The PDK used here is ASAP7 with modified .lib files: the timing, capacitance and power values were changed, while the .lef, .gds and wire RC files are unchanged. All results below are for the modified .lib, and differ from what the original PDK gives.

## config.mk

```make
export PLATFORM = asap7
export DESIGN_NAME = lsm_sequencer
export DESIGN_NICKNAME = d
export VERILOG_FILES = /design/src/rtl/lsm_sequencer.sv
export SDC_FILE = /design/constraint.sdc
export NUM_CORES = 1
export LEC_CHECK = 0
export BC_NLDM_LIB_FILES = /design/modified/asap7sc7p5t_AO_RVT_FF_nldm_211120.lib /design/modified/asap7sc7p5t_INVBUF_RVT_FF_nldm_220122.lib /design/modified/asap7sc7p5t_OA_RVT_FF_nldm_211120.lib /design/modified/asap7sc7p5t_SIMPLE_RVT_FF_nldm_211120.lib /design/modified/asap7sc7p5t_SEQ_RVT_FF_nldm_220123.lib
export BUFFER_PORTS_ARGS = -buffer_cell BUFx2_ASAP7_75t_R
export CAP_MARGIN = 20
export CORE_ASPECT_RATIO = 0.9
export CORE_UTILIZATION = 40
export CORNER = BC
export CTS_BUF_LIST = BUFx4_ASAP7_75t_R BUFx8_ASAP7_75t_R BUFx16f_ASAP7_75t_R
export CTS_CLUSTER_SIZE = 24
export DETAILED_ROUTE_END_ITERATION = 8
export SLEW_MARGIN = 25
export SYNTH_ARGS = -nofsm -noshare
export SYNTH_HDL_FRONTEND = slang
export SYNTH_SLANG_ARGS = --single-unit
```

## constraint.sdc

```tcl
# times in ps, capacitances in fF
create_clock -name clk -period 200 [get_ports clk]
set_input_delay 20 -clock clk [delete_from_list [all_inputs] [get_ports clk]]
set_output_delay 20 -clock clk [all_outputs]
set_load 5 [all_outputs]
```

## src/rtl/lsm_sequencer.sv

```systemverilog
// lsm_sequencer: decode-stage micro-sequencer that expands PowerPC lmw/stmw
// into one register-transfer micro-op per GPR (RT..31). Every other
// instruction passes through as a single micro-op. All outputs are registered.
module lsm_sequencer #(
  parameter int REGSZ = 32
) (
  input  logic             clk,
  input  logic             reset,
  input  logic             flush,
  input  logic             in_valid,
  output logic             in_ready,
  input  logic [31:0]      in_instr,
  output logic             uop_valid,
  input  logic             uop_ready,
  output logic [31:0]      uop_instr,
  output logic [4:0]       uop_rt,
  output logic [4:0]       uop_ra,
  output logic [REGSZ-1:0] uop_offset,
  output logic             uop_is_lsm,
  output logic             uop_is_store,
  output logic             uop_first,
  output logic             uop_last,
  output logic             uop_illegal,
  output logic             busy
);

  localparam logic [5:0] OP_LMW  = 6'd46;
  localparam logic [5:0] OP_STMW = 6'd47;

  typedef enum logic [0:0] {
    IDLE  = 1'b0,
    ISSUE = 1'b1
  } state_t;

  state_t state_r;

  logic [5:0] op_s;
  logic [4:0] rt_s;
  logic [4:0] ra_s;
  logic       is_lsm_s;
  logic       is_store_s;
  logic       illegal_s;
  logic       last_s;

  // Sign-extend the 16-bit displacement to the offset width.
  function automatic logic [REGSZ-1:0] sext_d(input logic [15:0] d);
    return {{(REGSZ-16){d[15]}}, d};
  endfunction

  // Decode the incoming instruction word into the fields latched on accept.
  always_comb begin
    op_s       = in_instr[31:26];
    rt_s       = in_instr[25:21];
    ra_s       = in_instr[20:16];
    is_lsm_s   = 1'b0;
    is_store_s = 1'b0;
    illegal_s  = 1'b0;
    last_s     = 1'b1;
    if ((op_s == OP_LMW) || (op_s == OP_STMW)) begin
      is_lsm_s   = 1'b1;
      is_store_s = (op_s == OP_STMW);
      // lmw that would overwrite its own base register is an invalid form
      illegal_s  = (op_s == OP_LMW) && (ra_s >= rt_s);
      last_s     = illegal_s || (rt_s == 5'd31);
    end else begin
      is_lsm_s   = 1'b0;
      is_store_s = 1'b0;
      illegal_s  = 1'b0;
      last_s     = 1'b1;
    end
  end

  // Sequencer state machine; every output is a register updated here.
  always_ff @(posedge clk) begin
    if (reset) begin
      state_r      <= IDLE;
      in_ready     <= 1'b1;
      uop_valid    <= 1'b0;
      busy         <= 1'b0;
      uop_instr    <= 32'd0;
      uop_rt       <= 5'd0;
      uop_ra       <= 5'd0;
      uop_offset   <= {REGSZ{1'b0}};
      uop_is_lsm   <= 1'b0;
      uop_is_store <= 1'b0;
      uop_first    <= 1'b0;
      uop_last     <= 1'b0;
      uop_illegal  <= 1'b0;
    end else if (flush) begin
      // Abandon the sequence; the next accept reloads every data field.
      state_r   <= IDLE;
      in_ready  <= 1'b1;
      uop_valid <= 1'b0;
      busy      <= 1'b0;
    end else begin
      case (state_r)
        IDLE: begin
          if (in_valid && in_ready) begin
            state_r      <= ISSUE;
            in_ready     <= 1'b0;
            uop_valid    <= 1'b1;
            busy         <= 1'b1;
            uop_instr    <= in_instr;
            uop_rt       <= rt_s;
            uop_ra       <= ra_s;
            uop_offset   <= sext_d(in_instr[15:0]);
            uop_is_lsm   <= is_lsm_s;
            uop_is_store <= is_store_s;
            uop_first    <= 1'b1;
            uop_last     <= last_s;
            uop_illegal  <= illegal_s;
          end else begin
            in_ready  <= 1'b1;
            uop_valid <= 1'b0;
          end
        end
        ISSUE: begin
          if (uop_ready) begin
            if (uop_last) begin
              state_r   <= IDLE;
              in_ready  <= 1'b1;
              uop_valid <= 1'b0;
              busy      <= 1'b0;
            end else begin
              // Only legal LSM steps reach here, so rt stays below 31.
              uop_rt     <= uop_rt + 5'd1;
              uop_offset <= uop_offset + REGSZ'(3'd4);
              uop_first  <= 1'b0;
              uop_last   <= (uop_rt == 5'd30);
            end
          end else begin
            uop_valid <= 1'b1;
          end
        end
        default: begin
          state_r   <= IDLE;
          in_ready  <= 1'b1;
          uop_valid <= 1'b0;
          busy      <= 1'b0;
        end
      endcase
    end
  end

endmodule

```

## asap7_excerpts/config.mk

```make
# Excerpt of asap7/config.mk
# A value set with ?= is a default, which the design's own settings replace.
export DONT_USE_CELLS          = *x1p*_ASAP7* *xp*_ASAP7*
export DONT_USE_CELLS          += SDF* ICG*
export PLACE_DENSITY ?= 0.60
export MIN_ROUTING_LAYER       ?= M2
export MIN_CLK_ROUTING_LAYER   ?= M4
export MAX_ROUTING_LAYER       ?= M7
```

## asap7_excerpts/tech.lef

```lef
# Excerpt of asap7/lef/asap7_tech_1x_201209.lef
LAYER M2
  TYPE ROUTING ;
  DIRECTION HORIZONTAL ;
  WIDTH 0.018 ;
  PITCH 0.045 0.036 ;
END M2
LAYER M3
  TYPE ROUTING ;
  DIRECTION VERTICAL ;
  PITCH 0.036 ;
  WIDTH 0.018 ;
END M3
LAYER M4
  TYPE ROUTING ;
  DIRECTION HORIZONTAL ;
  PITCH 0.048 ;
  WIDTH 0.024 ;
END M4
LAYER M5
  TYPE ROUTING ;
  DIRECTION VERTICAL ;
  PITCH 0.048 ;
  WIDTH 0.024 ;
END M5
LAYER M6
  TYPE ROUTING ;
  DIRECTION HORIZONTAL ;
  PITCH 0.064 ;
  WIDTH 0.032 ;
END M6
LAYER M7
  TYPE ROUTING ;
  DIRECTION VERTICAL ;
  PITCH 0.064 ;
  WIDTH 0.032 ;
  TYPE ROUTING ;
  DIRECTION VERTICAL ;
END M7
# Excerpt of asap7/lef/asap7sc7p5t_28_R_1x_220121a.lef
SITE asap7sc7p5t
  CLASS CORE ;
  SIZE 0.054 BY 0.270 ;
END asap7sc7p5t
```

## asap7_excerpts/setRC.tcl

```tcl
# Excerpt of asap7/setRC.tcl
# Resistance in kohm and capacitance in fF, per um of wire. Final timing uses extracted values instead.
set_layer_rc -layer M2 -resistance 4.62311E-02 -capacitance 1.84542E-01
set_layer_rc -layer M3 -resistance 3.63251E-02 -capacitance 1.53955E-01
set_layer_rc -layer M4 -resistance 2.03083E-02 -capacitance 1.89434E-01
set_layer_rc -layer M5 -resistance 1.93005E-02 -capacitance 1.71593E-01
set_layer_rc -layer M6 -resistance 1.18619E-02 -capacitance 1.76146E-01
set_layer_rc -layer M7 -resistance 1.25311E-02 -capacitance 1.47030E-01
set_wire_rc -signal -resistance 3.23151E-02 -capacitance 1.73323E-01
set_wire_rc -clock -resistance 5.13971E-02 -capacitance 1.44549E-01
```

## asap7_excerpts/modified/cells.lib

```liberty
/* modified .lib (not the original values) */
/* Excerpt of the modified library that the flow read. Cells: for some kinds of gate, the type with
   the most instances after synthesis (run 1). Some cells of the worst setup path after layout (run
   1) are included. Some of that path's arcs have their delay table, with only the index points near
   the path's slews and loads. The other tables are samples, cut to their first index points. All
   files have the units and conditions of the first. Everything else is left out. */
/* /design/modified/asap7sc7p5t_AO_RVT_FF_nldm_211120.lib (modified) */
library (asap7sc7p5t_AO_RVT_FF_nldm_211120) {
  delay_model : table_lookup;
  capacitive_load_unit (1,ff);
  leakage_power_unit : "1pW";
  time_unit : "1ps";
  voltage_unit : "1V";
  nom_voltage : 0.77;
  lu_table_template (delay_template_7x7_x1) {
    variable_1 : input_net_transition;
    variable_2 : total_output_net_capacitance;
  }
  cell (AO21x1_ASAP7_75t_R) {
    area : 0.08748;
    leakage_power () {
      value : 70.533;
    }
    pin (Y) {
      direction : output;
      function : "(A1 * A2) + (B)";
      timing () {
        related_pin : "A1";
        timing_sense : positive_unate;
        timing_type : combinational;
        cell_rise (delay_template_7x7_x1) {
          index_1 ("5, 10, 20");
          index_2 ("0.72, 1.44");
          values ( \
            "8.61385, 10.2029", \
            "9.22719, 10.8188", \
            "10.2427, 11.8635" \
          );
        }
      }
    }
    pin (A1) {
      direction : input;
      capacitance : 0.843211;
      rise_capacitance : 0.843211;
      fall_capacitance : 0.831772;
    }
    pin (A2) {
      direction : input;
      capacitance : 0.862475;
      rise_capacitance : 0.862475;
      fall_capacitance : 0.862241;
    }
    pin (B) {
      direction : input;
      capacitance : 0.86287;
      rise_capacitance : 0.852472;
      fall_capacitance : 0.86287;
    }
  }
}
/* /design/modified/asap7sc7p5t_INVBUF_RVT_FF_nldm_220122.lib (modified) */
library (asap7sc7p5t_INVBUF_RVT_FF_nldm_211120) {
  lu_table_template (delay_template_7x7_x1) {
    variable_1 : input_net_transition;
    variable_2 : total_output_net_capacitance;
  }
  power_lut_template (power_template_7x7_x1) {
    variable_1 : input_transition_time;
    variable_2 : total_output_net_capacitance;
  }
  cell (BUFx2_ASAP7_75t_R) {
    area : 0.0729;
    leakage_power () {
      value : 139.166;
    }
    pin (Y) {
      direction : output;
      function : "A";
      timing () {
        related_pin : "A";
        timing_sense : positive_unate;
        timing_type : combinational;
        cell_rise (delay_template_7x7_x1) {
          index_1 ("20, 40");
          index_2 ("2.88, 5.76");
          values ( \
            "25.0263, 30.3065", \
            "29.9074, 35.205" \
          );
        }
      }
    }
    pin (A) {
      direction : input;
      capacitance : 0.605894;
      rise_capacitance : 0.605894;
      fall_capacitance : 0.605541;
    }
  }
  cell (INVx1_ASAP7_75t_R) {
    area : 0.04374;
    leakage_power () {
      value : 28.3761;
    }
    pin (Y) {
      direction : output;
      function : "!A";
      timing () {
        related_pin : "A";
        timing_sense : negative_unate;
        timing_type : combinational;
        cell_rise (delay_template_7x7_x1) {
          index_1 ("10, 20, 40");
          index_2 ("1.44, 2.88, 5.76");
          values ( \
            "9.21103, 13.2176, 21.1972", \
            "12.1323, 16.878, 24.8618", \
            "16.1555, 22.5127, 32.139" \
          );
        }
      }
      internal_power () {
        related_pin : "A";
        rise_power (power_template_7x7_x1) {
          index_1 ("5, 10");
          index_2 ("0.72, 1.44, 2.88");
          values ( \
            "0.135819, 0.139881, 0.143214", \
            "0.130771, 0.133215, 0.13569" \
          );
        }
      }
    }
    pin (A) {
      direction : input;
      capacitance : 0.957202;
      rise_capacitance : 0.957149;
      fall_capacitance : 0.957202;
    }
  }
}
/* /design/modified/asap7sc7p5t_OA_RVT_FF_nldm_211120.lib (modified) */
library (asap7sc7p5t_OA_RVT_FF_nldm_211120) {
  lu_table_template (delay_template_7x7_x1) {
    variable_1 : input_net_transition;
    variable_2 : total_output_net_capacitance;
  }
  power_lut_template (power_template_7x7_x1) {
    variable_1 : input_transition_time;
    variable_2 : total_output_net_capacitance;
  }
  cell (OA211x2_ASAP7_75t_R) {
    area : 0.11664;
    leakage_power () {
      value : 104.376;
    }
    pin (Y) {
      direction : output;
      function : "(A1 * B * C) + (A2 * B * C)";
      timing () {
        related_pin : "A1";
        timing_sense : positive_unate;
        timing_type : combinational;
        cell_rise (delay_template_7x7_x1) {
          index_1 ("5, 10");
          index_2 ("1.44, 2.88");
          values ( \
            "13.3577, 15.348", \
            "14.3373, 16.2616" \
          );
        }
      }
      internal_power () {
        related_pin : "C";
        when : "(!A1 * A2 * B)";
        rise_power (power_template_7x7_x1) {
          index_1 ("5, 10, 20");
          index_2 ("1.44, 2.88, 5.76");
          values ( \
            "0.278152, 0.285423, 0.296615", \
            "0.275572, 0.282598, 0.293886", \
            "0.272371, 0.278306, 0.281767" \
          );
        }
      }
    }
    pin (A1) {
      direction : input;
      capacitance : 0.660223;
      rise_capacitance : 0.6547;
      fall_capacitance : 0.660223;
    }
    pin (A2) {
      direction : input;
      capacitance : 0.695911;
      rise_capacitance : 0.695482;
      fall_capacitance : 0.695911;
    }
    pin (B) {
      direction : input;
      capacitance : 0.533161;
      rise_capacitance : 0.533161;
      fall_capacitance : 0.524955;
    }
    pin (C) {
      direction : input;
      capacitance : 0.545658;
      rise_capacitance : 0.545658;
      fall_capacitance : 0.535753;
    }
  }
}
/* /design/modified/asap7sc7p5t_SIMPLE_RVT_FF_nldm_211120.lib (modified) */
library (asap7sc7p5t_SIMPLE_RVT_FF_nldm_250407) {
  lu_table_template (delay_template_7x7) {
    variable_1 : input_net_transition;
    variable_2 : total_output_net_capacitance;
  }
  cell (AND2x2_ASAP7_75t_R) {
    area : 0.08748;
    cell_leakage_power : 116.065;
    leakage_power () {
      value : 116.065;
    }
    pin (Y) {
      direction : output;
      function : "(A * B)";
      timing () {
        related_pin : "A";
        timing_sense : positive_unate;
        timing_type : combinational;
        cell_rise (delay_template_7x7) {
          index_1 ("5, 10");
          index_2 ("1.44, 2.88, 5.76");
          values ( \
            "14.3666, 16.8266, 21.0701", \
            "15.3255, 17.7832, 22.0211" \
          );
        }
      }
    }
    pin (A) {
      direction : input;
      capacitance : 0.718219;
      rise_capacitance : 0.718219;
      fall_capacitance : 0.70388;
    }
    pin (B) {
      direction : input;
      capacitance : 0.732804;
      rise_capacitance : 0.731697;
      fall_capacitance : 0.732804;
    }
  }
  cell (NAND2x1_ASAP7_75t_R) {
    area : 0.08748;
    cell_leakage_power : 104.423;
    leakage_power () {
      value : 104.423;
    }
    pin (Y) {
      direction : output;
      function : "(!A) + (!B)";
      timing () {
        related_pin : "A";
        timing_sense : negative_unate;
        timing_type : combinational;
        cell_rise (delay_template_7x7) {
          index_1 ("5, 10, 20");
          index_2 ("0.72, 1.44, 2.88");
          values ( \
            "6.35905, 8.0009, 11.1924", \
            "7.70306, 9.35472, 12.568", \
            "10.0813, 12.0465, 15.3865" \
          );
        }
      }
    }
    pin (A) {
      direction : input;
      capacitance : 1.41346;
      rise_capacitance : 1.41346;
      fall_capacitance : 1.36936;
    }
    pin (B) {
      direction : input;
      capacitance : 1.41552;
      rise_capacitance : 1.41341;
      fall_capacitance : 1.41552;
    }
  }
  cell (NOR2x1_ASAP7_75t_R) {
    area : 0.08748;
    cell_leakage_power : 71.5617;
    leakage_power () {
      value : 71.5617;
    }
    pin (Y) {
      direction : output;
      function : "(!A * !B)";
      timing () {
        related_pin : "A";
        timing_sense : negative_unate;
        timing_type : combinational;
        cell_rise (delay_template_7x7) {
          index_1 ("5, 10");
          index_2 ("0.72, 1.44");
          values ( \
            "6.0407, 7.72253", \
            "7.12574, 8.86125" \
          );
        }
      }
    }
    pin (A) {
      direction : input;
      capacitance : 1.1657;
      rise_capacitance : 1.12644;
      fall_capacitance : 1.1657;
    }
    pin (B) {
      direction : input;
      capacitance : 1.18148;
      rise_capacitance : 1.18148;
      fall_capacitance : 1.17939;
    }
  }
  cell (OR3x1_ASAP7_75t_R) {
    area : 0.08748;
    cell_leakage_power : 103.386;
    leakage_power () {
      value : 103.386;
    }
    pin (Y) {
      direction : output;
      function : "(A) + (B) + (C)";
      timing () {
        related_pin : "A";
        timing_sense : positive_unate;
        timing_type : combinational;
        cell_rise (delay_template_7x7) {
          index_1 ("5, 10");
          index_2 ("0.72, 1.44");
          values ( \
            "7.28944, 8.80825", \
            "8.31631, 9.83704" \
          );
        }
      }
    }
    pin (A) {
      direction : input;
      capacitance : 0.607936;
      rise_capacitance : 0.607936;
      fall_capacitance : 0.606794;
    }
    pin (B) {
      direction : input;
      capacitance : 0.570264;
      rise_capacitance : 0.559358;
      fall_capacitance : 0.570264;
    }
    pin (C) {
      direction : input;
      capacitance : 0.601029;
      rise_capacitance : 0.588842;
      fall_capacitance : 0.601029;
    }
  }
  cell (XNOR2x2_ASAP7_75t_R) {
    area : 0.16038;
    cell_leakage_power : 158.996;
    leakage_power () {
      value : 158.996;
    }
    pin (Y) {
      direction : output;
      function : "(A * B) + (!A * !B)";
      timing () {
        related_pin : "A";
        timing_sense : non_unate;
        timing_type : combinational;
        cell_rise (delay_template_7x7) {
          index_1 ("5, 10, 20");
          index_2 ("1.44, 2.88");
          values ( \
            "23.6382, 26.2231", \
            "24.9554, 27.5464", \
            "27.2607, 29.8484" \
          );
        }
      }
    }
    pin (A) {
      direction : input;
      capacitance : 1.3528;
      rise_capacitance : 1.34479;
      fall_capacitance : 1.3528;
    }
    pin (B) {
      direction : input;
      capacitance : 1.26792;
      rise_capacitance : 1.26792;
      fall_capacitance : 1.14777;
    }
  }
}
/* /design/modified/asap7sc7p5t_SEQ_RVT_FF_nldm_220123.lib (modified) */
library (asap7sc7p5t_SEQ_RVT_FF_nldm_220123) {
  lu_table_template (delay_template_7x7) {
    variable_1 : input_net_transition;
    variable_2 : total_output_net_capacitance;
  }
  power_lut_template (passive_power_template_7x1) {
    variable_1 : input_transition_time;
  }
  cell (DFFHQNx1_ASAP7_75t_R) {
    area : 0.2916;
    leakage_power () {
      value : 177.824;
    }
    pin (QN) {
      direction : output;
      function : "IQN";
      timing () {
        related_pin : "CLK";
        timing_sense : non_unate;
        timing_type : rising_edge;
        cell_fall (delay_template_7x7) {
          index_1 ("20, 40, 80");
          index_2 ("2.88, 5.76, 11.52");
          values ( \
            "45.3469, 54.1201, 68.7654", \
            "49.2276, 58.0006, 72.6356", \
            "54.3465, 63.1274, 77.7464" \
          );
        }
      }
    }
    pin (CLK) {
      direction : input;
      capacitance : 0.52723;
      rise_capacitance : 0.522623;
      fall_capacitance : 0.52723;
      internal_power () {
        when : "(!D * !QN)";
        fall_power (passive_power_template_7x1) {
          index_1 ("5, 10, 20");
          values ( \
            "0.671543, 0.666122, 0.661298" \
          );
        }
      }
    }
    pin (D) {
      direction : input;
      capacitance : 0.627563;
      rise_capacitance : 0.627563;
      fall_capacitance : 0.625449;
    }
    ff (IQN,IQNN) {
      clocked_on : "CLK";
      next_state : "!D";
    }
  }
}
```

# results with the modified .lib
== Use of the excerpt's cells after synthesis (run 1) ==
{| class="wikitable"
|+ Instances and area
! cell !! count !! area (um2)
|-
| INVx1 || 97 || 4.243
|-
| DFFHQNx1 || 78 || 22.745
|-
| OA211x2 || 45 || 5.249
|-
| NAND2x1 || 32 || 2.799
|-
| AO21x1 || 23 || 2.012
|-
| OR3x1 || 21 || 1.837
|-
| BUFx2 || 17 || 1.239
|-
| AND2x2 || 16 || 1.400
|-
| NOR2x1 || 8 || 0.700
|-
| XNOR2x2 || 3 || 0.481
|-
| other types (25) || 140 || 17.161
|-
| all cells || 480 || 59.865
|}

== Cell delays on the worst setup path of the routed design (run 1) ==
Loads are pin plus wire capacitance. Wire resistance can move a delay away from a plain table lookup.

* Path kind: register to output
* Clock arrival at the launching flip-flop: 63.5 ps

{| class="wikitable"
|+ Arcs
! cell !! timing arc !! edge in and out !! wire delay to the input (ps) !! slew at the input (ps) !! fanout !! load capacitance (fF) !! cell delay (ps)
|-
| DFFHQNx1 || CLK->QN || rise->fall || 0.0 || 25.1 || 4 || 4.14 || 50.1
|-
| INVx1 || A->Y || fall->rise || 0.3 || 31.7 || 4 || 4.11 || 23.7
|-
| BUFx2 || A->Y || rise->rise || 0.9 || 33.7 || 1 || 5.36 || 32.6
|}

* Arrival: 171.7 ps
* Data required time: 180.0 ps
* Path slack: 8.3 ps

# results with the modified .lib
==> results_tabular.tex, run 1 <==
\begin{tabular}{lr}
\hline
Metric & Value \\
\hline
\multicolumn{2}{l}{\textbf{Logic synthesis}} \\
\quad Synthesized instance count & 480 \\
\quad Async S/R FF share, synth & 0\% \\
\quad Portion of synthesized cell area occupied by the leading cell type & 37.99\% \\
\quad Cell area after synthesis & 59.87 µm² \\
\quad Cell types with the largest area share after synthesis & DFFHQNx1, OA211x2, INVx1, NAND2x1, AO21x1 \\
\quad Synth Warn \# & 1 \\
\quad Flops \& latches, synth & 78 \\
\quad Cell variety after synth & 35 \\
\quad Sequential fraction of the synthesis area & 37.99\% \\
\quad Number of nets in the synthesized netlist & 517 \\
\quad Dominant cell type by area after synthesis & DFFHQNx1 \\
\quad Predominant post-synthesis flop cell & DFFHQNx1 \\
\quad Avg Cell Area, Syn & 0.1247 µm² \\
\multicolumn{2}{l}{\textbf{Timing}} \\
\quad Achievable frequency & 5216 MHz \\
\quad Clock Skews & 4.478 ps \\
\quad Number of failing hold endpoints at the final stage & 0 \\
\quad Transition time at the pin with the least slew margin & 93.76 ps \\
\quad Setup violation total in the final timing report & 0 \\
\quad Remaining max-slew budget at the tightest pin & 70.70\% \\
\quad Post-Route Hold Slack & 4.376 ps \\
\quad Final Cycle Share & 95.87\% \\
\quad Final Slew Violations & 0 \\
\quad Final period demand of the worst path & 191.7 ps \\
\quad Unrepaired setup endpoints after global routing & no \\
\quad Setup TNS & 0 ps \\
\multicolumn{2}{l}{\textbf{Drt}} \\
\quad Drc violations & 0 \\
\quad Final Routed Wirelength & 1460 µm \\
\quad M3 Routed Length & 655 µm \\
\quad Remaining antenna violation count after routing & 0 \\
\quad Drt via density & 6.697 \\
\quad Vias after detailed routing & 5103 \\
\quad Per-cell routed wire length & 1.916 µm \\
\quad M4 wire length & 119 µm \\
\quad M2 wire length & 609 µm \\
\quad TritonRoute pass-1 iters & 4 \\
\quad Initial detailed-routing violation count & 128 \\
\multicolumn{2}{l}{\textbf{Final layout}} \\
\quad Number of antenna repair diodes & 0 \\
\quad Top library cells by usage in the layout, fill and taps aside & BUFx2, INVx1, DFFHQNx1, OA211x2, NAND2x1 \\
\quad Share of layout cells above drive strength 1 & 49.71\% \\
\quad Area of the multi-input gates & 29.10 µm² \\
\quad Area of all placed cells without fillers & 76.97 µm² \\
\quad Non-filler instance count after layout & 762 \\
\quad Area added between synthesis and finish & 28.57\% \\
\quad Count of nets after finishing & 710 \\
\quad Fill cell count & 784 \\
\quad Sequential cell area & 22.74 µm² \\
\quad Most frequent standard cell in the layout excluding fill and tap cells & BUFx2 \\
\multicolumn{2}{l}{\textbf{Global route}} \\
\quad GRT busiest layer & M2 \\
\quad Via count of the first global-routing pass & 4893 \\
\quad Wire length of the first global-routing pass & 2321 µm \\
\quad M2 GRT Util & 20.37\% \\
\quad Pin count of the biggest net entering global routing & 44 \\
\quad Sum of overflow across all layers after global routing & 0 \\
\quad Grt M4 use & 2.546\% \\
\quad GRT M3 Usage & 16.85\% \\
\quad Global router's overall resource usage & 8.903\% \\
\multicolumn{2}{l}{\textbf{Setup path}} \\
\quad Data arrival time of the critical path & 172 ps \\
\quad Start-to-end type of the worst setup path & flip-flop to output port \\
\quad Required time of the worst setup path & 180 ps \\
\quad Worst path bufs/invs & 2 \\
\quad CP max stage cell & DFFHQNx1 \\
\quad Slowest Stage Delay on Critical Path & 50 ps \\
\quad Kind of launch point of the worst setup path & flip-flop \\
\quad Ordered list of cells on the worst path & INVx1 -> BUFx2 \\
\quad Endpoint kind of the worst setup timing path & output port \\
\quad Kind of cell adding the most delay to the critical path & buffers and inverters \\
\quad Worst-path fanout max & 4 \\
\multicolumn{2}{l}{\textbf{Placement}} \\
\quad Global placer's final weighted congestion & 0.5600 \\
\quad Cell area after placement & 69.91 µm² \\
\quad Final HPWL DP & 1053 µm \\
\quad Number of placed cells counting well taps & 672 \\
\quad Port Buf Inserts & 118 \\
\multicolumn{2}{l}{\textbf{Floorplanning}} \\
\quad Die extent in x & 14.90 µm \\
\quad Die H & 13.61 µm \\
\quad IO Pins & 119 \\
\quad Initial Util & 41.08\% \\
\quad Die area & 202.7 µm² \\
\quad Standard-cell row count & 42 \\
\quad CORE AREA & 145.7 µm² \\
\multicolumn{2}{l}{\textbf{Pwr}} \\
\quad Maximum VDD drop & 5.045 mV \\
\quad Power per Cell Area & 18080 nW/µm² \\
\quad Overall Power & 1391 µW \\
\quad Lkg Pwr & 0.05921 µW \\
\multicolumn{2}{l}{\textbf{Clock network}} \\
\quad H-tree levels & 3 \\
\quad Library cell used as clock root buffer & BUFx4 \\
\quad Setup bufs post-CTS & 0 \\
\quad Count of clock tree sinks & 78 \\
\quad Latest clock arrival within the worst-skew pair & 64 ps \\
\quad CTS tree & done \\
\quad Clock transition at the registers of the reported paths & 26 ps \\
\quad CTS Buf Count & 9 \\
\quad Clock tree buffer depth & 2 \\
\multicolumn{2}{l}{\textbf{Worst hold path}} \\
\quad Worst hold-check path type & input port to flip-flop \\
\multicolumn{2}{l}{\textbf{Job}} \\
\quad Max\_cap viols & 0 \\
\multicolumn{2}{l}{\textbf{Outcome}} \\
\quad Run status & finished clean \\
\hline
\end{tabular}
[synth_stat cells (all sizes together), types with 2 or more instances]
cell type and n:
INV 98, DFFHQN 78, OA211 45, BUF 37, NAND2 32, AO21 23, OR3 21, OA21 17
AND2 16, OR4 15, OR2 14, AOI21 13, OAI21 11, AOI221 9, AO221 8, NOR2 8
OR5 6, AND3 5, AOI211 5, XNOR2 4, AO32 3, AND5 2, AO22 2, OA222 2
[metrics by stage]
stage          utilization, %  setup slack (ps)
2_1_floorplan               -             10.67
3_3_place_gp            47.97             15.46
3_5_place_dp            47.97             11.94
4_1_cts                 52.40             5.316
5_1_grt                 52.81            0.2741
6_report                52.81             8.268
[per-layer routing]
layer / vias to the layer above / share of wire (%)
M6: 0 / 0
M7: - / 0
M1: 2024 / -
M2: 2705 / 42
M3: 291 / 45
M5: 0 / 5.1
M4: 83 / 8.2
[worst register-to-register path: stages, from the launching register on]
cell	delay, ps
DFFHQNx1	52
BUFx3	35
OR4x1	22
OAI21x1	11
BUFx6f	25
OA211x2	30
NOR3x1	8
[registers in the layout, indices dropped and copies added (netlist names)]
register	cells
uop_instr	32
uop_offset	32
uop_rt	5
busy	1
in_ready	1
state_r	1
uop_first	1
uop_illegal	1
uop_is_lsm	1
uop_is_store	1
uop_last	1
uop_valid	1
[power breakdown]
| group | internal, µW | total [µW] | switching, µW | leakage (µW) |
|---|---|---|---|---|
| Sequential | 591 | 628 | 37.6 | 0.0149 |
| Clock | 142 | 372 | 230 | 0.00190 |
| Combinational | 156 | 391 | 235 | 0.0424 |
[timing repair]
action / CTS / global route
resized for setup: 0 / 1
hold buffers: 66 / 8
endpoints found under the setup margin: 0 / 1
endpoints found under the hold margin: 60 / 9
[cell type report]
type | instances | share of cell area, %
Clock buffer | 11 | 1.743
Clock inverter | 5 | 0.3978
Inverter | 98 | 5.607
Multi-Input combinational cell | 267 | 37.81
Sequential cell | 78 | 29.55
Tap cell | 84 | 3.182
Timing Repair Buffer | 219 | 21.71
[cells by family after synthesis]
| kind of cell | count (synthesis) | synth area share (%) |
|---|---|---|
| compound gates | 142 | 28.93 |
| xor+xnor | 4 | 1.096 |
| buf+inv | 135 | 13.40 |
| flops | 78 | 37.99 |
| simple gates | 121 | 18.58 |
[worst paths after layout]
path | from | to | slack [ps] | cells after the start
worst min register to register | uop_offset[1]$_SDFFE_PP0P_ | uop_offset[1]$_SDFFE_PP0P_ | 36 | 1
worst min-delay path | in_instr[13] | uop_instr[13]$_SDFFE_PP0P_ | 4 | 5
worst max register to register | state_r$_SDFF_PP0_ | uop_offset[20]$_SDFFE_PP0P_ | 9 | 6
worst max-delay path | uop_last$_SDFFE_PP0P_ | uop_last | 8 | 2
(Power assumes the default switching activity.)
==> inputs of run 2 (changes only) <==
PLACE_DENSITY = 0.66   (was unset)
TNS_END_PERCENT = 5   (was unset)
clock period = 160 ps   (was 200 ps; I/O delays follow)
# results with the modified .lib
==> run 2 against run 1 <==
  * Critical endpoint is now uop_offset[6]$_SDFFE_PP0P_
  * Cell count is 7.3% higher
  * The run now ends with setup timing unresolved
  * Sequential power is 24% higher
  * Global-route usage is 0.55 points higher
==> results_tabular.tex, run 2 (same netlist as run 1, synthesis figures left out) <==
\begin{tabular}{lr}
\hline
Metric & Value \\
\hline
\multicolumn{2}{l}{\textbf{Final layout}} \\
\quad Top library cells by usage in the layout, fill and taps aside & BUFx3, BUFx2, INVx1, DFFHQNx1, OA211x2 \\
\quad Number of antenna repair diodes & 0 (unchanged) \\
\quad Non-filler instance count after layout & 818 (+7.3\%) \\
\quad Most frequent standard cell in the layout excluding fill and tap cells & BUFx3 \\
\quad Area of all placed cells without fillers & 86.43 µm² (+12\%) \\
\quad Area added between synthesis and finish & 44.38\% \\
\quad Count of nets after finishing & 767 (+8.0\%) \\
\quad Share of layout cells above drive strength 1 & 57.63\% (+7.9 points) \\
\quad Top Registers & uop\_instr x32, uop\_offset x32, uop\_rt x5 \\
\multicolumn{2}{l}{\textbf{Timing}} \\
\quad Achievable frequency & 5702 MHz \\
\quad Final Cycle Share & 109.6\% \\
\quad Post-layout worst setup margin & -15.39 ps (-23.66 ps) \\
\quad Post-Route Hold Slack & 2.842 ps (-1.534 ps) \\
\quad Remaining max-slew budget at the tightest pin & 74.57\% (+3.9 points) \\
\quad Final period demand of the worst path & 175.4 ps \\
\quad Final Slew Violations & 0 (unchanged) \\
\quad Unrepaired setup endpoints after global routing & yes \\
\quad Setup violation total in the final timing report & 88 (+88) \\
\quad Transition time at the pin with the least slew margin & 81.37 ps (-12.39 ps) \\
\quad Number of failing hold endpoints at the final stage & 0 (unchanged) \\
\quad Clock Skews & 4.150 ps (-0.3281 ps) \\
\quad Setup TNS & -637.6 ps (-637.6 ps) \\
\multicolumn{2}{l}{\textbf{Drt}} \\
\quad TritonRoute pass-1 iters & 3 (-1) \\
\quad Drc violations & 0 (unchanged) \\
\quad Initial detailed-routing violation count & 71 (-45\%) \\
\quad Final Routed Wirelength & 1580 µm (+8.2\%) \\
\quad Per-cell routed wire length & 1.932 µm (+0.81\%) \\
\quad Drt via density & 6.700 (about the same) \\
\quad Remaining antenna violation count after routing & 0 (unchanged) \\
\quad Vias after detailed routing & 5481 (+7.4\%) \\
\multicolumn{2}{l}{\textbf{Placement}} \\
\quad Number of placed cells counting well taps & 703 (+4.6\%) \\
\quad Final HPWL DP & 1105 µm (+4.9\%) \\
\quad Global placer's final weighted congestion & 0.5732 (+2.4\%) \\
\quad Port Buf Inserts & 118 (unchanged) \\
\quad Cell area after placement & 73.10 µm² (+4.6\%) \\
\multicolumn{2}{l}{\textbf{Floorplanning}} \\
\quad CORE AREA & 145.7 µm² (unchanged) \\
\quad Die H & 13.61 µm (unchanged) \\
\quad Initial Util & 41.08\% (unchanged) \\
\quad Standard-cell row count & 42 (unchanged) \\
\quad IO Pins & 119 (unchanged) \\
\quad Die extent in x & 14.90 µm (unchanged) \\
\quad Die area & 202.7 µm² (unchanged) \\
\multicolumn{2}{l}{\textbf{Worst hold path}} \\
\quad Worst hold-check path type & input port to flip-flop \\
\multicolumn{2}{l}{\textbf{Outcome}} \\
\quad Failing checks & setup timing \\
\quad Run status & complete, but fails checks \\
\multicolumn{2}{l}{\textbf{Global route}} \\
\quad Pin count of the biggest net entering global routing & 30 (-32\%) \\
\quad Sum of overflow across all layers after global routing & 0 (unchanged) \\
\quad Wire length of the first global-routing pass & 2446 µm (+5.4\%) \\
\quad Global router's overall resource usage & 9.452\% (+0.55 points) \\
\quad Via count of the first global-routing pass & 5105 (+4.3\%) \\
\multicolumn{2}{l}{\textbf{Setup path}} \\
\quad Required time of the worst setup path & 223 ps (+43 ps) \\
\quad Start-to-end type of the worst setup path & flip-flop to flip-flop \\
\quad Kind of cell adding the most delay to the critical path & flip-flops \\
\quad CP max stage cell & DFFHQNx2 \\
\quad Worst-path fanout max & 15 (+11) \\
\quad Data arrival time of the critical path & 238 ps (+66 ps) \\
\quad Ordered list of cells on the worst path & INVx2 -> OR4x2 -> BUFx6f -> OA31x2 -> AND2x2 -> AO32x1 \\
\quad Worst path bufs/invs & 2 (unchanged) \\
\quad Slowest Stage Delay on Critical Path & 50 ps (about the same) \\
\quad Kind of launch point of the worst setup path & flip-flop \\
\quad Endpoint kind of the worst setup timing path & flip-flop \\
\multicolumn{2}{l}{\textbf{Pwr}} \\
\quad Overall Power & 1830 µW (+32\%) \\
\quad Power per Cell Area & 21170 nW/µm² (+17\%) \\
\quad Maximum VDD drop & 6.175 mV (+22\%) \\
\quad Lkg Pwr & 0.08026 µW (+36\%) \\
\multicolumn{2}{l}{\textbf{Job}} \\
\quad Max\_cap viols & 0 (unchanged) \\
\multicolumn{2}{l}{\textbf{Clock network}} \\
\quad CTS tree & done \\
\quad Latest clock arrival within the worst-skew pair & 63 ps (about the same) \\
\quad Clock transition at the registers of the reported paths & 23 ps (-3 ps) \\
\quad Library cell used as clock root buffer & BUFx4 \\
\quad CTS Buf Count & 9 (unchanged) \\
\quad H-tree levels & 3 (unchanged) \\
\quad Count of clock tree sinks & 78 (unchanged) \\
\quad Clock tree buffer depth & 2 (unchanged) \\
\hline
\end{tabular}
[run 2: cell types whose count changed in the layout (fill, tap and decap cells not counted), moves of 14 or more]
cell    previous run  this run
BUFx2            192       110
BUFx3             21       126
INVx2              6        20
BUFx6f             6        36
INVx1             96        78
[run 2: final timing paths]
check | start | to | slack, ps | cells after the start
max | state_r$_SDFF_PP0_ | uop_offset[6]$_SDFFE_PP0P_ | -15 | 6
min | in_instr[11] | uop_instr[11]$_SDFFE_PP0P_ | 3 | 4
max reg2reg | state_r$_SDFF_PP0_ | uop_offset[6]$_SDFFE_PP0P_ | -15 | 6
min reg2reg | uop_instr[23]$_SDFFE_PP0P_ | uop_instr[23]$_SDFFE_PP0P_ | 36 | 1
[run 2: report_power, final]
group / internal, µW / total [µW] / switching, µW
clock: 193 / 446 / 253
combinational: 273 / 604 / 331
sequential: 739 / 779 / 40.3
total: 1210 / 1830 / 624
[run 2: metal layers]
metal | global-route usage [%] | wire (µm) | up-vias
M5 | 3.525 | 77 | 0
M1 | - | - | 2137
M7 | 0 | 0 | -
M3 | 18.50 | 767 | 367
M4 | 3.472 | 151 | 89
M6 | 0 | 0 | 0
M2 | 20.68 | 584 | 2888
[run 2: worst min-delay path: stages]
cell     delay, ps
BUFx2           14
BUFx2           18
BUFx2           17
OA211x2         15
[run 2: final cells by class]
type,count,area [µm²]
Clock buffer,14,1.575
Fill cell,693,59.31
Tap cell,84,2.449
Sequential cell,78,22.80
Inverter,98,4.593
Multi-Input combinational cell,267,29.61
Timing Repair Buffer,276,25.34
Clock inverter,1,0.05832
[run 2: timing repair]
item,4_1_cts,5_1_grt
pin swaps,3,7
gates resized for setup,122,51
hold buffers,68,5
setup buffers,21,6
cloned,2,0
setup endpoints to repair,137,153
hold endpoints to repair,61,7
[run 2: through the flow]
stage	utilization, %	setup WS (ps)
floorplan	-	-17.68
global placement	50.16	-19.88
finish	59.30	-15.39
global route	59.30	-20.33
detailed placement	50.16	-21.51
CTS	57.66	-15.72
==> inputs of run 3 (changes only) <==
ABC_AREA = 1   (was unset)
# results with the modified .lib
==> run 3 against run 2 <==
  * The flow still finishes with violations (setup timing)
  * Combinational power grew 20%
  * Worst hold slack gained 1.2 ps
  * Clock power grew 11%
  * Cell area grew 13%
  * Clock skew grew 0.23 ps
  * Die area grew 9.9%
  * Total power grew 9.9%
  * Sequential power grew 1%
  * Worst setup slack lost 9.7 ps
  * Register-to-register slack lost 9.7 ps
  * Synthesized cell count grew 18%
  * Cell count grew 16%
  * Critical endpoint is now uop_offset[15]$_SDFFE_PP0P_
  * Largest power group unchanged
==> results_tabular.tex, run 3 <==
\begin{tabular}{lr}
\hline
Metric & Value \\
\hline
\multicolumn{2}{l}{\textbf{Logic synthesis}} \\
\quad Number of nets in the synthesized netlist & 604 (+17\%) \\
\quad Async S/R FF share, synth & 0\% (unchanged) \\
\quad Sequential fraction of the synthesis area & 34.04\% (-4.0 points) \\
\quad Most numerous cell in the Yosys netlist & INVx1 \\
\quad Avg Cell Area, Syn & 0.1178 µm² (-5.5\%) \\
\quad Cell variety after synth & 32 (-8.6\%) \\
\quad Dominant cell type by area after synthesis & DFFHQNx1 \\
\quad Predominant post-synthesis flop cell & DFFHQNx1 \\
\quad Synth Warn \# & 1 (unchanged) \\
\quad Cell types with the largest area share after synthesis & DFFHQNx1, OA21x2, AO21x1, INVx1, AOI21x1 \\
\quad Top cell types by occurrence after synthesis & INVx1, DFFHQNx1, OA21x2 \\
\quad Cell area after synthesis & 66.82 µm² (+12\%) \\
\quad Synthesized instance count & 567 (+18\%) \\
\quad Flops \& latches, synth & 78 (unchanged) \\
\quad Portion of synthesized cell area occupied by the leading cell type & 34.04\% (-4.0 points) \\
\multicolumn{2}{l}{\textbf{Pwr}} \\
\quad Overall Power & 2010 µW (+9.9\%) \\
\quad Power per Cell Area & 20650 nW/µm² (-2.5\%) \\
\quad Maximum VDD drop & 7.665 mV (+24\%) \\
\quad Lkg Pwr & 0.08810 µW (+9.8\%) \\
\multicolumn{2}{l}{\textbf{Drt}} \\
\quad Initial detailed-routing violation count & 72 (+1.4\%) \\
\quad Drt via density & 6.405 (-4.4\%) \\
\quad Final Routed Wirelength & 1771 µm (+12\%) \\
\quad Remaining antenna violation count after routing & 0 (unchanged) \\
\quad Vias after detailed routing & 6066 (+11\%) \\
\quad Per-cell routed wire length & 1.870 µm (-3.2\%) \\
\quad Drc violations & 0 (unchanged) \\
\quad TritonRoute pass-1 iters & 5 (+2) \\
\multicolumn{2}{l}{\textbf{Global route}} \\
\quad Global router's overall resource usage & 9.769\% (+0.32 points) \\
\quad Pin count of the biggest net entering global routing & 34 (+13\%) \\
\quad Wire length of the first global-routing pass & 2816 µm (+15\%) \\
\quad Sum of overflow across all layers after global routing & 0 (unchanged) \\
\quad Via count of the first global-routing pass & 5934 (+16\%) \\
\multicolumn{2}{l}{\textbf{Timing}} \\
\quad Transition time at the pin with the least slew margin & 89.53 ps (+8.164 ps) \\
\quad Clock Skews & 4.381 ps (+0.2311 ps) \\
\quad Unrepaired setup endpoints after global routing & yes \\
\quad Number of failing hold endpoints at the final stage & 0 (unchanged) \\
\quad Final Slew Violations & 0 (unchanged) \\
\quad Post-layout worst setup margin & -25.10 ps (-9.712 ps) \\
\quad Final period demand of the worst path & 185.1 ps (+9.711 ps) \\
\quad Remaining max-slew budget at the tightest pin & 72.02\% (-2.6 points) \\
\quad Final Cycle Share & 115.7\% (+6.1 points) \\
\quad Setup violation total in the final timing report & 124 (+41\%) \\
\quad Post-Route Hold Slack & 4.053 ps (+1.211 ps) \\
\quad Achievable frequency & 5402 MHz (-5.2\%) \\
\multicolumn{2}{l}{\textbf{Final layout}} \\
\quad Top Registers & uop\_instr x32, uop\_offset x32, uop\_rt x5 \\
\quad Top library cells by usage in the layout, fill and taps aside & BUFx3, BUFx2, OA21x2, INVx1, DFFHQNx1 \\
\quad Most frequent standard cell in the layout excluding fill and tap cells & BUFx3 \\
\quad Share of layout cells above drive strength 1 & 55.19\% (-2.4 points) \\
\quad Area added between synthesis and finish & 45.67\% \\
\quad Number of antenna repair diodes & 0 (unchanged) \\
\quad Count of nets after finishing & 889 (+16\%) \\
\multicolumn{2}{l}{\textbf{Placement}} \\
\quad Global placer's final weighted congestion & 0.5542 (-3.3\%) \\
\quad Port Buf Inserts & 118 (unchanged) \\
\quad Final HPWL DP & 1296 µm (+17\%) \\
\quad Setup WS pre-CTS & -28.03 ps (-6.521 ps) \\
\multicolumn{2}{l}{\textbf{Outcome}} \\
\quad Run status & complete, but fails checks \\
\quad Failing checks & setup timing \\
\multicolumn{2}{l}{\textbf{Clock network}} \\
\quad Latest clock arrival within the worst-skew pair & 66 ps (+3 ps) \\
\quad Count of clock tree sinks & 78 (unchanged) \\
\quad H-tree levels & 3 (unchanged) \\
\quad Clock transition at the registers of the reported paths & 25 ps (+2 ps) \\
\quad CTS Buf Count & 9 (unchanged) \\
\quad CTS tree & done \\
\quad Clock tree buffer depth & 2 (unchanged) \\
\quad Library cell used as clock root buffer & BUFx4 \\
\multicolumn{2}{l}{\textbf{Setup path}} \\
\quad Start-to-end type of the worst setup path & flip-flop to flip-flop \\
\quad Worst reg2reg startpoint & state\_r\$\_SDFF\_PP0\_ \\
\quad Slowest Stage Delay on Critical Path & 54 ps (+3 ps) \\
\quad Data arrival time of the critical path & 242 ps (+4 ps) \\
\quad Required time of the worst setup path & 217 ps (-6 ps) \\
\quad CP max stage cell & DFFHQNx2 \\
\quad Cell seen most often among critical-path stages & AO21x1 \\
\quad Worst Setup SP & state\_r\$\_SDFF\_PP0\_ \\
\quad Ordered list of cells on the worst path & INVx2 -> AO21x1 -> AND2x4 -> NAND2x2 -> NOR2x2 -> BUFx6f -> AO21x1 -> AOI21x1 \\
\quad Worst-path fanout max & 8 (-7) \\
\quad Kind of launch point of the worst setup path & flip-flop \\
\quad Endpoint kind of the worst setup timing path & flip-flop \\
\multicolumn{2}{l}{\textbf{Floorplanning}} \\
\quad Die H & 14.26 µm (+4.8\%) \\
\quad IO Pins & 119 (unchanged) \\
\quad Initial Util & 40.58\% (-0.50 points) \\
\quad Die extent in x & 15.62 µm (+4.9\%) \\
\quad Die area & 222.8 µm² (+9.9\%) \\
\quad CORE AREA & 164.7 µm² (+13\%) \\
\quad Standard-cell row count & 45 (+7.1\%) \\
\multicolumn{2}{l}{\textbf{Worst hold path}} \\
\quad Worst hold-check path type & input port to flip-flop \\
\quad Critical hold path startpoint & in\_instr[7] \\
\multicolumn{2}{l}{\textbf{Job}} \\
\quad Max\_cap viols & 0 (unchanged) \\
\hline
\end{tabular}
[run 3: power by group]
group	total, µW	switching [µW]	internal (µW)
sequential	789	43.6	745
clock	495	301	193
combinational	726	410	316
total	2010	755	1250
[run 3: cell families (layout without fill, tap and decap cells)]
kind of cell,Yosys count,count (layout),share of synthesized area [%]
simple gates,140,140,20.79
compound gates,207,207,33.01
buf+inv,141,431,11.91
xor+xnor,1,1,0.2400
flops,78,78,34.04
[run 3: cell type report]
type | instances | area [µm²]
Clock inverter | 5 | 0.3645
Sequential cell | 78 | 22.88
Clock buffer | 11 | 1.414
Fill cell | 790 | 67.35
Inverter | 101 | 4.826
Tap cell | 90 | 2.624
Multi-Input combinational cell | 348 | 36.57
Timing Repair Buffer | 314 | 28.66
[run 3: routing by layer]
layer  track usage, %  up-vias  routed length [µm]
M6                  0        0                   0
M1                  -     2414                   -
M5              3.223        0                  75
M4              3.824       88                 169
M2              21.01     3197                 668
M3              19.53      367                 857
M7                  0        -                   0
[run 3: stage by stage]
stage	util (%)	cells	cell area, µm²	setup TNS (ps)
final	59.11	947	97.34	-1249
after global routing	59.11	947	97.34	-2003
after CTS	58.42	940	96.21	-1244
after detailed placement	50.03	814	82.39	-1089
after global placement	50.03	814	82.39	-969.8
after floorplan	-	567	67.04	-1324
[run 3: timing repair]
item | CTS | global route
setup buffers | 35 | 4
setup endpoints to repair | 148 | 156
hold buffers | 76 | 3
hold endpoints to repair | 60 | 3
resized for setup | 163 | 19
pin swaps | 16 | 13
[run 3: critical path: cells and delay by family, from the launching register on]
kind | cells | cell delay (ps)
AOI/OAI and AO/OA | 3 | 37
buffers and inverters | 2 | 41
DFF | 1 | 54
and+or+nand+nor | 3 | 42
[run 3: worst paths after layout]
| check | slack (ps) | to | cells past startpoint |
|---|---|---|---|
| max | -25 | uop_offset[15]$_SDFFE_PP0P_ | 8 |
| max reg2reg | -25 | uop_offset[15]$_SDFFE_PP0P_ | 8 |
| min reg2reg | 36 | uop_is_lsm$_SDFFE_PP0P_ | 1 |
| min | 4 | uop_instr[7]$_SDFFE_PP0P_ | 5 |
